--- src/rtl/fetdriver_topsw_seq.sv ---
// Break-before-make sequencer for a segmented top PMOS and bottom NMOS with staged turn-on
// and latched overcurrent fault. Optional leading-edge blanking: define FETDRV_BLANKING_EN.
module fetdriver_topsw_seq #(
  parameter int unsigned NSEG      = 4,
  parameter int unsigned CW        = 8,
  parameter int unsigned DT_CYC    = 8,
  parameter int unsigned RAMP_CYC  = 4,
  parameter int unsigned BLANK_CYC = 6
) (
  input  logic            CLK,
  input  logic            RESETN,
  input  logic            EN,
  input  logic            PWM_IN,
  input  logic            OC_FLT,
  input  logic            FLT_CLR,
  output logic            TOP_GATE_N,
  output logic [NSEG-1:0] SEG_EN,
  output logic            BOT_GATE,
  output logic            FAULT,
  output logic            BUSY
);

  localparam int unsigned CNT_MAX = (1 << CW) - 1;

  if (NSEG == 0 || CW == 0 || CW > 16) begin : g_bad_shape
    $error("fetdriver_topsw_seq: NSEG must be >= 1 and CW in 1..16");
  end
  if (DT_CYC == 0 || DT_CYC > CNT_MAX) begin : g_bad_dt
    $error("fetdriver_topsw_seq: DT_CYC out of range 1..2^CW-1");
  end
  if (RAMP_CYC == 0 || RAMP_CYC > CNT_MAX) begin : g_bad_ramp
    $error("fetdriver_topsw_seq: RAMP_CYC out of range 1..2^CW-1");
  end
  if (BLANK_CYC > CNT_MAX) begin : g_bad_blank
    $error("fetdriver_topsw_seq: BLANK_CYC exceeds counter range");
  end

  localparam logic [CW-1:0] DT_LAST   = CW'(DT_CYC - 1);
  localparam logic [CW-1:0] RAMP_LAST = CW'(RAMP_CYC - 1);

  typedef enum logic [2:0] {
    ST_OFF    = 3'd0,
    ST_DT_TOP = 3'd1,
    ST_RAMP   = 3'd2,
    ST_TOP_ON = 3'd3,
    ST_DT_BOT = 3'd4,
    ST_BOT_ON = 3'd5,
    ST_FLT    = 3'd6
  } state_t;

  state_t          state;
  state_t          state_nx;
  logic [CW-1:0]   cnt;
  logic [CW-1:0]   cnt_nx;
  logic [CW-1:0]   cnt_inc;
  logic [NSEG-1:0] seg_nx;
  logic [NSEG-1:0] seg_sh;
  logic            oc_meta;
  logic            oc_s;
  logic            blank_c;

  // Two-flop synchroniser for the asynchronous overcurrent flag
  always_ff @(posedge CLK or negedge RESETN) begin
    if (!RESETN) begin
      oc_meta <= 1'b0;
      oc_s    <= 1'b0;
    end else begin
      oc_meta <= OC_FLT;
      oc_s    <= oc_meta;
    end
  end

`ifdef FETDRV_BLANKING_EN
  logic [CW-1:0] blank_cnt;

  // Blanking window starts on the edge that enters RAMP
  always_ff @(posedge CLK or negedge RESETN) begin
    if (!RESETN) begin
      blank_cnt <= '0;
    end else if (state_nx == ST_RAMP && state != ST_RAMP) begin
      blank_cnt <= CW'(BLANK_CYC);
    end else if (blank_cnt != '0) begin
      blank_cnt <= blank_cnt - CW'(1);
    end
  end

  assign blank_c = (state == ST_RAMP) && (blank_cnt != '0);
`else
  assign blank_c = 1'b0;
`endif

  assign cnt_inc = (&cnt) ? cnt : cnt + CW'(1);
  assign seg_sh  = (SEG_EN << 1) | NSEG'(1);

  // Next-state, counter and segment pattern
  always_comb begin
    state_nx = state;
    cnt_nx   = '0;
    seg_nx   = '0;
    unique case (state)
      ST_OFF: begin
        if (EN) state_nx = PWM_IN ? ST_DT_TOP : ST_DT_BOT;
      end
      ST_DT_TOP: begin
        if (!PWM_IN) begin
          state_nx = ST_DT_BOT;
        end else if (cnt == DT_LAST) begin
          seg_nx   = NSEG'(1);
          state_nx = (&seg_nx) ? ST_TOP_ON : ST_RAMP;
        end else begin
          cnt_nx = cnt_inc;
        end
      end
      ST_DT_BOT: begin
        if (PWM_IN) begin
          state_nx = ST_DT_TOP;
        end else if (cnt == DT_LAST) begin
          state_nx = ST_BOT_ON;
        end else begin
          cnt_nx = cnt_inc;
        end
      end
      ST_RAMP: begin
        if (!PWM_IN) begin
          state_nx = ST_DT_BOT;
        end else if (cnt == RAMP_LAST) begin
          seg_nx = seg_sh;
          if (&seg_sh) state_nx = ST_TOP_ON;
        end else begin
          seg_nx = SEG_EN;
          cnt_nx = cnt_inc;
        end
      end
      ST_TOP_ON: begin
        if (!PWM_IN) state_nx = ST_DT_BOT;
        else         seg_nx   = '1;
      end
      ST_BOT_ON: begin
        if (PWM_IN) state_nx = ST_DT_TOP;
      end
      ST_FLT: begin
        if (FLT_CLR && !oc_s && !PWM_IN) state_nx = ST_OFF;
      end
      default: state_nx = ST_OFF;
    endcase

    if (state != ST_FLT && !EN) begin
      state_nx = ST_OFF;
      cnt_nx   = '0;
      seg_nx   = '0;
    end

    // Overcurrent wins over enable and PWM
    if (state != ST_OFF && oc_s && !blank_c) begin
      state_nx = ST_FLT;
      cnt_nx   = '0;
      seg_nx   = '0;
    end
  end

  // State, counter and outputs all registered from the next-state decision
  always_ff @(posedge CLK or negedge RESETN) begin
    if (!RESETN) begin
      state      <= ST_OFF;
      cnt        <= '0;
      TOP_GATE_N <= 1'b1;
      SEG_EN     <= '0;
      BOT_GATE   <= 1'b0;
      FAULT      <= 1'b0;
      BUSY       <= 1'b0;
    end else begin
      state      <= state_nx;
      cnt        <= cnt_nx;
      TOP_GATE_N <= !(state_nx == ST_RAMP || state_nx == ST_TOP_ON);
      SEG_EN     <= seg_nx;
      BOT_GATE   <= (state_nx == ST_BOT_ON);
      FAULT      <= (state_nx == ST_FLT);
      BUSY       <= (state_nx == ST_DT_TOP || state_nx == ST_DT_BOT);
    end
  end

endmodule

--- config.mk ---
export PLATFORM = asap7
export DESIGN_NAME = fetdriver_topsw_seq
export DESIGN_NICKNAME = d
export VERILOG_FILES = /design/src/rtl/fetdriver_topsw_seq.sv
export SDC_FILE = /design/constraint.sdc
export NUM_CORES = 1
export LEC_CHECK = 0
export ABC_CLOCK_PERIOD_IN_PS = 400
export BUFFER_PORTS_ARGS = -buffer_cell BUFx2_ASAP7_75t_R
export CAP_MARGIN = 15
export CORE_MARGIN = 0.5
export CORE_UTILIZATION = 40
export CORNER = BC
export CTS_CLUSTER_SIZE = 28
export DETAILED_ROUTE_END_ITERATION = 12
export GPL_TIMING_DRIVEN = 0
export MAX_ROUTING_LAYER = M5
export PLACE_DENSITY = 0.62
export SYNTH_ARGS = -nofsm -noshare
export SYNTH_HDL_FRONTEND = slang
export SYNTH_SLANG_ARGS = --single-unit
export TNS_END_PERCENT = 100
--- constraint.sdc ---
# times in ps, capacitances in fF
create_clock -name CLK -period 400 [get_ports CLK]
set_input_delay 20 -clock CLK [delete_from_list [all_inputs] [get_ports CLK]]
set_output_delay 20 -clock CLK [all_outputs]
set_load 3 [all_outputs]
Word-level counts from Yosys, hierarchy flattened
Cells that the tools add are included.
- add/subtract/negate cells: 1
- multipliers: 0
- divide/modulo/power cells: 0
- $lt $le $gt $ge: 0
- equal/unequal tests: 16
- shift operators: 0
- mux-type cells: 32
- bitwise gates (word level): 0
- reductions and logical operators: 14
- operators with widths (operator ; count):
    $mux W8 ; 8
    $mux W3 ; 14
    $pmux W8 S3 ; 1
    $pmux W3 S7 ; 1
    $mux W4 ; 5
    $eq A3 B3 Y1 const B ; 6
    $eq A3 B2 Y1 const B ; 4
    $pmux W4 S3 ; 1
    $add A8 B1 Y8 const B ; 1
    $eq A8 B2 Y1 const B ; 1
    $eq A8 B3 Y1 const B ; 1
    $reduce_and A8 Y1 ; 1
    $eq A3 B1 Y1 const B ; 2
    $ne A5 B5 Y1 const B ; 1
    $logic_and A1 B1 Y1 ; 4
    $logic_not A1 Y1 ; 4
    $logic_not A3 Y1 ; 1
    $ne A3 B3 Y1 const B ; 1
    $reduce_and A3 Y1 ; 1
    $reduce_bool A3 Y1 ; 1
    $logic_or A1 B1 Y1 ; 2
    $mux W1 ; 2
- flip-flop bits (word level): 21
- bits in latches: 0
- bits in writable memories: 0
- ROM bits: 0
- bits of input ports: 6
- output and inout bits: 8
- logic and storage cells: 72
- memories: 0

Depth between registers and ports, before layout
Gate-level depths: netlist of the first run.
- depth in word-level cells: 10
- depth in mapped cells: 7

Worst setup path before layout of the first run
Ideal clock, no wire load.
- kind: register to register
- start: register cnt[0]
- end: register cnt[2]
- data arrival time: 187.0 ps
- required time: 384.9 ps
- slack: 197.9 ps
- stages on the path, launching flop included: 7
- buffers on the path: 0
- clock period less this slack: 202.1 ps
- cells stage by stage: DFFASRHQNx1 > OR5x1 > OR3x2 > OR2x6 > AND2x4 > XOR2x2 > NOR2x2
- longest elaborated chain between the ends: 7
- ends and longest elaborated chain (element ; RTL line ; text):
    from (decl) ; 53 ; logic [CW-1:0] cnt;
    from (signal assigned) ; 173 ; cnt <= cnt_nx;
    $add A8 B1 Y8 / $reduce_and A8 Y1 (equally long branches) ; 92 ; assign cnt_inc = (&cnt) ? cnt : cnt + CW'(1);
    $mux W8 ; 92 ;
    $mux W8 (on tied branches) ; 126, 107, 117 ;
    $mux W8 (on tied branches) ; 124, 105, 115 ;
    $pmux W8 S3 * ; 100 ; unique case (state)
    $mux W8 * ; 147 ; if (state != ST_FLT && !EN) begin
    $mux W8 * ; 154 ; if (state != ST_OFF && oc_s && !blank_c) begin
    net cnt_nx[2] ; 54 ; logic [CW-1:0] cnt_nx;
Mark *: on every way through the listed nets, which the timed path passes. The rest lies on a longest branch.
A chain may end at the register's enable or synchronous reset.

Final worst setup path of the first run
- start: register cnt[1]
- end: register cnt[2]
The elaborated chain is that of the path after synthesis.

==> results of run 1 <==
==> worst register-to-register path, stage delays in order, from the launching register on <==
cell and delay (ps):
DFFASRHQNx1 60, OR5x1 44, OR3x2 31, OR2x6 23, AND2x4 15, XOR2x2 21, NOR2x2 7
==> registers in the layout, indices dropped and copies added (netlist names) <==
register / cells
SEG_EN: 4
FAULT: 1
state: 3
TOP_GATE_N: 1
cnt: 8
oc_meta: 1
BOT_GATE: 1
oc_s: 1
BUSY: 1
==> through the flow <==
stage	utilization, %	hold WS [ps]	cell area, µm²	cells
2_1_floorplan	-	-5.79	18.6	140
3_3_place_gp	49.1	21.2	21.0	201
3_5_place_dp	49.1	21.2	21.0	201
4_1_cts	50.3	2.80	21.5	208
5_1_grt	50.3	2.38	21.5	208
6_report	50.3	-1.73	21.5	208
==> routing by layer <==
| layer | track usage, % | wire, µm |
|---|---|---|
| M4 | 1.44 | 16 |
| M3 | 14.9 | 150 |
| M7 | - | 0 |
| M2 | 14.2 | 107 |
| M6 | - | 0 |
| M5 | 2.19 | 6 |
==> final cells by class <==
cell class / instances / share of cell area, %
tie: 21 / 4.27
tap: 48 / 6.51
clock buffer: 4 / 1.36
sequential: 21 / 37.0
multi-input combinational: 75 / 39.6
inverter: 17 / 3.53
timing repair buffer: 16 / 5.43
buffer: 6 / 2.31
==> cell usage in the layout, fill, tap and decap left out, types with 3 or more instances in the layout <==
master	count
DFFASRHQNx1	21
OA21x2	3
AOI21x1	7
NOR2x1	3
AND3x1	8
TIEHIx1	21
AO21x1	7
BUFx2	22
NAND2x1	5
INVx1	16
BUFx3	4
OAI22x1	4
AND2x2	6
==> power breakdown <==
part           total, µW  internal (µW)  switching [µW]
Clock               36.5           13.4            23.1
Combinational        132           59.4            72.1
Sequential          77.1           70.3            6.76
Total                245            143             102
==> how the worst max path moves through the flow <==
| stage | start | endpoint | slack (ps) | cells past startpoint |
|---|---|---|---|---|
| 2_1_floorplan | cnt[0] | cnt[2] | 198 | 6 |
| 3_3_place_gp | cnt[0] | cnt[2] | 192 | 6 |
| 3_5_place_dp | cnt[1] | cnt[2] | 191 | 6 |
| 4_1_cts | cnt[1] | cnt[2] | 189 | 6 |
| 5_1_grt | cnt[3] | cnt[1] | 184 | 6 |
| 6_report | cnt[1] | cnt[2] | 189 | 6 |
==> cells by family after synthesis <==
logic type | Yosys count | synth area share, %
flip-flops | 21 | 44.8
AO/OA/AOI/OAI | 30 | 20.2
XOR/XNOR | 5 | 4.60
other | 1 | 0.246
AND/OR/NAND/NOR | 40 | 23.1
buffers and inverters | 23 | 7.06
==> flow_summary.toml, run 1 <==
[power_and_ir_drop]
p_per_area_nw_per_um2 = 11400
power_uw = 245
peakVddDrop_mv = 2.17
p_leak_uw = 0.00989

[floorplan]
fp.dieW_um = 7.66
core_um2 = 42.7
rows = 24
num_io_pins = 14
die_y_um = 7.66
die-area_um2 = 58.7
start_util_pct = 41.6

[global_routing]
grt_overflow = 0
grt.total_usage_pct = 8.78
grt_max_degree = 22
grt_pass1_vias = 1182
grt_pass1_wl_um = 498

[cts]
clockBufferDepth = 2
clk_pin_slew_ps = 26
postCtsSetupRepairBufs = 0
cts_max_level = 1
cts_resized = 0
cts-root-buf = "BUFx2"
postCtsHoldBufs = 3
cts_sinks = 21
cts_buffers = 3
cts_tree = "built"
insertion_delay_ps = 35

[setup_path]
cp_max_fo = 5
path_cells = "OR5x1 > OR3x2 > OR2x6 > AND2x4 > XOR2x2 > NOR2x2"
r2r_start = "cnt[1]"
cp-start-kind = "register"
criticalPathCategory = "reg2reg"
crit_required_ps = 423
cp.arrival_ps = 235
crit_family = "simple AND/OR/NAND/NOR gates"
r2r_setup_slack_ps = 189
cp-end-kind = "register"
cp_num_buf_inv = 0
rr_endpoint = "cnt[2]"
slowest_stage = "DFFASRHQNx1"
critPathMaxStageDelay_ps = 60
r2r_cells = 6

[sta]
tightest_slew_ps = 75.5
hold_viol = 1
finalMaxSlewViolations = 0
rsz0062_at_grt = "false"
max_slew_margin_pct = 76.4
finClkSkew_ps = 3.54
finalWorstSetupSlack_ps = 189
clock.fmax_mhz = 4740
final.setup.tns_ps = 0
period_needed_ps = 211
hold_slack_ps = -1.73
finalSetupViolations = 0
finalCritPeriodShare_pct = 52.8

[synthesis]
yosysMostFrequentCell = "DFFASRHQNx1"
netlist_area_um2 = 17.8
postSynthCellCount = 120
ys_types = 34
async_reset_ff_share_pct = 100
synthFlopType = "DFFASRHQNx1"
synth_area_leaders = "DFFASRHQNx1 (45%), AOI21x1 (4.6%), AND3x1 (3.9%)"
yosysSeqAreaShare_pct = 44.8
yosysWarnings = 1
yosysTopAreaCell = "DFFASRHQNx1"
synth_common_cells = "DFFASRHQNx1 (21), INVx1 (16), AND3x1 (8)"
ys_seq_elements = 21
avgSynthCellArea_um2 = 0.148
synth.top_cell.area_share_pct = 44.8

[placement]
routabilityCongestion = 0.536
port_buffers = 13
hpwl_um = 220
place_ws_ps = 191

[drt]
drt-pass1-iter-count = 2
drtIter0Drc = 32
vias = 1187
avgRoutedWirePerCell_um = 1.35
drc = 0
via_per_inst = 5.71
wirelength_um = 281
ant_nets = 0

[final_layout]
layout-drive-gt1-share_pct = 32.5
seqCellArea_um2 = 7.96
multi_input_area_um2 = 8.50
num-nets-final = 167
fillCellCount = 236
areaGrowthSynthToFinish_pct = 21.0
antenna_cells = 0

[min_path]
hold_path_class = "in2async"

[run]
max_cap_viol_count = 0

[status]
violations = "hold timing"
status = "complete, but fails checks"
No activity file was read; power rests on OpenSTA's default activity.
==> run 2, diff against run 1 <==
- ABC_AREA: not set -> 1
- ABC_CLOCK_PERIOD_IN_PS: 400 -> 212
- PLACE_DENSITY: 0.62 -> 0.61
- clock period: 400 -> 212 ps (I/O delays scaled with it)
==> run 2 against run 1 <==
Net effect:
- the flow now finishes without violations
- via count up 12%
- register-to-register slack worse by 180 ps
- sequential share of layout area down 5.4 points
- wire length up 13%
- fmax up 2.9%
- clock skew down 0.40 ps
- total power up 120%
- die area up 14%
- highest routed layer unchanged
==> flow_summary.toml, run 2 <==
[sta]
rsz0062_at_grt = "false"
finClkSkew_ps = 3.14
clock.fmax_mhz = 4870
finalCritPeriodShare_pct = 96.8
finalMaxSlewViolations = 0
finalWorstSetupSlack_ps = 6.73
max_slew_margin_pct = 79.5
finalSetupViolations = 0
final.setup.tns_ps = 0
tightest_slew_ps = 65.7
period_needed_ps = 205
hold_viol = 0

[placement]
hpwl_um = 244
place_area_um2 = 23.9
port_buffers = 13
routabilityCongestion = 0.599
place_ws_ps = 4.56

[final_layout]
final_common_cell = "NOR2x1"
antenna_cells = 0
num-nets-final = 214
reg_top3 = "cnt x8, SEG_EN x4, state x3"
post-route-util_pct = 50.7
areaGrowthSynthToFinish_pct = 22.6
largest_reg_flops = 8
final_cell_mix = "NOR2x1 (30), BUFx2 (25), INVx1 (22), NAND2x1 (22)"
largest_register = "cnt"
layout-drive-gt1-share_pct = 30.9
fin_area_um2 = 25.2

[synthesis]
synth_area_leaders = "DFFASRHQNx1 (39%), NOR2x1 (13%), NAND2x1 (9.4%)"
avgSynthCellArea_um2 = 0.131
postSynthCellCount = 157
yosysWarnings = 1
yosysTopAreaCell = "DFFASRHQNx1"
synthFlopType = "DFFASRHQNx1"
yosysMostFrequentCell = "NOR2x1"
synth.top_cell.area_share_pct = 38.8
yosysSeqAreaShare_pct = 38.8
netlist_area_um2 = 20.5
synth_common_cells = "NOR2x1 (30), INVx1 (22), NAND2x1 (22)"
ys_types = 28
async_reset_ff_share_pct = 100
ys_seq_elements = 21

[cts]
cts_sinks = 21
insertion_delay_ps = 35
cts_max_level = 1
cts-root-buf = "BUFx2"
cts_tree = "built"
clk_pin_slew_ps = 26
clockBufferDepth = 2
cts_buffers = 3

[drt]
wirelength_um = 317
dr_wl_m3_um = 165
vias = 1328
m2_length_um = 129
dr_wl_m4_um = 15
drtIter0Drc = 4
drt-pass1-iter-count = 2
drc = 0
via_per_inst = 5.13
ant_nets = 0
avgRoutedWirePerCell_um = 1.22

[setup_path]
crit_required_ps = 235
criticalPathCategory = "reg2reg"
cp-end-kind = "register"
cp-start-kind = "register"
r2r_setup_slack_ps = 7
cp.arrival_ps = 228
cp_max_fo = 10

[power_and_ir_drop]
intPower_uw = 291
p_clk_share_pct = 13.2
power_switching_uw = 248
peakVddDrop_mv = 3.84
combinationalPowerShare_pct = 59.6
p_seq_share_pct = 27.3
p_leak_uw = 0.0131
p_sw_share_pct = 46.1
p_per_area_nw_per_um2 = 21400

[global_routing]
grt_overflow = 0
grt_pass1_vias = 1361
grt.total_usage_pct = 8.67
grt_pass1_wl_um = 575
grt_max_degree = 21

[floorplan]
start_util_pct = 41.4
fp.dieW_um = 8.17
core_um2 = 49.7
die_y_um = 8.17
die-area_um2 = 66.7
num_io_pins = 14
rows = 26

[run]
max_cap_viol_count = 0

[status]
status = "finished, final reports clean"

[min_path]
hold_path_class = "in2reg"
==> run 2: changes by cell type in the layout (fill, tap and decap cells not counted), moves of 3 or more <==
cell     delta
NOR2x1     +27
NAND2x1    +17
OA21x2      +7
INVx1       +6
OAI21x1     +6
AND3x1      -4
OAI22x1     -4
AO21x1      -3
BUFx2       +3
NAND2x2     +3
==> run 2: cell type report <==
| type | count | area (µm²) |
|---|---|---|
| Sequential cell | 21 | 7.96 |
| Timing Repair Buffer | 26 | 1.97 |
| Multi-Input combinational cell | 104 | 10.5 |
| Inverter | 27 | 1.34 |
| Clock buffer | 4 | 0.292 |
| Tie cell | 21 | 0.919 |
| Buffer | 4 | 0.671 |
| Tap cell | 52 | 1.52 |
| Fill cell | 277 | 24.5 |
==> run 2: worst paths after layout <==
check                          from          to  cells after the start
setup reg to reg           state[1]      cnt[6]                      8
max in group asynchronous    RESETN      cnt[4]                      5
min in group asynchronous    RESETN  TOP_GATE_N                      5
setup / recovery           state[1]      cnt[6]                      8
hold / removal                   EN    state[2]                      5
hold reg to reg             oc_meta        oc_s                      1
==> run 2: power by group through the flow <==
stage,registers [µW],clock network [µW],logic [µW]
after detailed placement,152,0,314
after floorplan,151,0,280
final,147,71.0,321
after global routing,148,75.6,336
after CTS,148,73.1,318
after global placement,151,0,313
==> run 2: through the flow <==
stage | cells | hold WS [ps] | total power [µW]
floorplan | 177 | -15.2 | 430
global placement | 242 | 11.8 | 464
detailed placement | 242 | 11.7 | 466
CTS | 255 | 6.24 | 539
global route | 259 | 6.50 | 560
finish | 259 | 6.53 | 539
==> run 2: metal layers <==
| metal | share of wire [%] | vias up | global-route usage [%] |
|---|---|---|---|
| M7 | 0 | - | - |
| M4 | 4.7 | 12 | 1.62 |
| M5 | 2.5 | 0 | 1.95 |
| M6 | 0 | 0 | - |
| M1 | - | 561 | - |
| M2 | 41 | 720 | 15.1 |
| M3 | 52 | 35 | 13.7 |
==> run 2: cells by family (layout without fill, tap and decap cells) <==
group | after synthesis | in the layout | share of synthesized area (%)
simple gates | 75 | 75 | 35.6
buf+inv | 31 | 61 | 9.79
other cells | 1 | 21 | 0.213
compound gates | 27 | 27 | 14.1
flops | 21 | 21 | 38.8
xor+xnor | 2 | 2 | 1.56
==> run 2: worst max-delay path: stages, from the launching register on <==
cell and delay (ps):
DFFASRHQNx1 51, BUFx16f 21, OR3x2 30, NAND2x2 13
NAND2x2 11, INVx4 9, OA21x2 16, BUFx3 18
AND3x1 20
==> run 2: what timing repair did <==
| action | CTS | global route |
|---|---|---|
| resized for setup | 0 | 0 |
| hold endpoints to repair | 22 | 0 |
| hold buffers | 8 | 0 |
| pin swaps | 0 | 1 |
| setup endpoints to repair | 1 | 8 |
| setup buffers | 1 | 4 |
==> run 3, diff against run 2 <==
- ABC_CLOCK_PERIOD_IN_PS: 212 -> 170
- PLACE_DENSITY: 0.61 -> not set
- clock period: 212 -> 170 ps (I/O delays scaled with it)
==> run 3 against run 2 <==
Net effect:
- the flow now finishes with violations (setup timing)
- count of clock-buffer cells in the layout is the same
- setup slack lost 35 ps
- die area is the same
- wire length grew 6.9%
- fmax grew 3.5%
- cell area grew 5.9%
- largest cell class unchanged
==> flow_summary.toml, run 3 (synthesized netlist as in run 2, its figures left out) <==
[global_routing]
grt_max_degree = 21
grt.total_usage_pct = 8.96
grt_overflow = 0
grt_pass1_vias = 1347
grt_pass1_wl_um = 583

[run]
max_cap_viol_count = 0

[sta]
finalCritPeriodShare_pct = 117
max_slew_margin_pct = 77.3
period_needed_ps = 198
final.setup.tns_ps = -360
tightest_slew_ps = 72.8
clock.fmax_mhz = 5040
finalWorstSetupSlack_ps = -28.2
finalSetupViolations = 16
finClkSkew_ps = 2.94
finalMaxSlewViolations = 0
rsz0062_at_grt = "true"
hold_viol = 0

[min_path]
hp-start = "EN"
hold_path_class = "in2reg"
holdPathEnd = "state[2]"
hold_depth = 5

[floorplan]
fp.dieW_um = 8.17
start_util_pct = 41.4
die-area_um2 = 66.7
rows = 26
core_um2 = 49.7
die_y_um = 8.17
num_io_pins = 14

[drt]
ant_nets = 0
m2_length_um = 132
vias = 1437
via_per_inst = 5.24
drc = 0
wirelength_um = 339
avgRoutedWirePerCell_um = 1.24
drtIter0Drc = 6
dr_wl_m4_um = 21
drt-pass1-iter-count = 4
dr_wl_m3_um = 178

[cts]
clockBufferDepth = 2
clk_pin_slew_ps = 26
cts-root-buf = "BUFx2"
insertion_delay_ps = 35
cts_buffers = 3
cts_tree = "built"
cts_max_level = 1
cts_sinks = 21

[setup_path]
cp-start-kind = "register"
crit_required_ps = 192
critPathMaxStageDelay_ps = 51
r2r_setup_slack_ps = -28
r2r_cells = 8
path_cells = "BUFx16f > OR3x2 > NAND2x2 > NAND2x2 > INVx4 > OA21x2 > OAI21x1 > NOR2x1"
crit_family = "simple AND/OR/NAND/NOR gates"
r2r_start = "state[1]"
cp.arrival_ps = 220
rr_endpoint = "cnt[3]"
path_common_cell = "NAND2x2"
cp_num_buf_inv = 2
cp-end-kind = "register"
criticalPathCategory = "reg2reg"
slowest_stage = "DFFASRHQNx1"
cp_max_fo = 8

[placement]
port_buffers = 13
routabilityCongestion = 0.588
hpwl_um = 245

[final_layout]
antenna_cells = 0
num-nets-final = 229
fillCellCount = 275
reg_top3 = "cnt x8, SEG_EN x4, state x3"
layout-drive-gt1-share_pct = 36.9
largest_register = "cnt"
largest_reg_flops = 8
final_common_cell = "NOR2x1"
final_cell_mix = "NOR2x1 (29), BUFx2 (25), NAND2x1 (22)"
areaGrowthSynthToFinish_pct = 29.9

[power_and_ir_drop]
p_per_area_nw_per_um2 = 28100
peakVddDrop_mv = 5.89
power_uw = 751
p_leak_uw = 0.0149

[status]
status = "complete, but fails checks"
violations = "setup timing"
==> run 3: through the flow <==
stage / hold WS [ps] / std cells / cell area (µm²) / util (%) / setup WS (ps)
6_report: 6.17 / 274 / 26.7 / 53.7 / -28.2
5_1_grt: 4.21 / 274 / 26.7 / 53.7 / -34.1
4_1_cts: 3.48 / 260 / 25.4 / 51.1 / -30.6
3_5_place_dp: 9.64 / 242 / 24.0 / 48.3 / -28.6
3_3_place_gp: 9.69 / 242 / 24.0 / 48.3 / -28.0
2_1_floorplan: -17.3 / 177 / 21.5 / - / -20.1
==> run 3: layer usage <==
layer	part of all wire [%]	vias to the layer above	global-route usage [%]
M3	53	52	14.1
M5	2.1	0	2.02
M2	39	783	15.7
M1	-	591	-
M6	0	0	-
M4	6.2	11	1.74
M7	0	-	-
==> run 3: how the worst max path moves through the flow <==
| stage | startpoint | to | slack, ps | depth (start not counted) |
|---|---|---|---|---|
| 6_report | state[1] | cnt[3] | -28 | 8 |
| 3_5_place_dp | cnt[0] | cnt[3] | -29 | 9 |
| 4_1_cts | state[1] | cnt[3] | -31 | 9 |
| 5_1_grt | state[1] | cnt[3] | -34 | 8 |
| 3_3_place_gp | cnt[0] | cnt[1] | -28 | 8 |
| 2_1_floorplan | cnt[0] | cnt[1] | -20 | 8 |
==> run 3: worst min-delay path, delay by kind of cell <==
kind,cells,cell delay (ps)
simple gates,2,17
buf+inv,2,23
compound gates,1,5
==> run 3: cell type report <==
| type | count | area, µm² | share of cell area, % |
|---|---|---|---|
| clock buffer | 4 | 0.292 | 1.09 |
| sequential | 21 | 7.96 | 29.8 |
| inverter | 27 | 1.36 | 5.08 |
| tie | 21 | 0.919 | 3.44 |
| tap | 52 | 1.52 | 5.68 |
| timing repair buffer | 42 | 3.46 | 13.0 |
| buffer | 3 | 0.583 | 2.19 |
| multi-input combinational | 104 | 10.6 | 39.7 |
==> run 3: report_power, final <==
part,switching [µW],total (µW),internal [µW],leakage [µW]
Clock,56.3,87.8,31.6,0.000174
Sequential,15.2,182,167,0.00223
Combinational,258,480,222,0.0125
Total,330,751,421,0.0149
==> run 3: timing repair <==
action,4_1_cts,5_1_grt
setup buffers,6,15
hold buffers,8,0
setup endpoints to repair,17,17
endpoints found under the hold margin,22,0
resized for setup,0,2
pin swaps,1,8
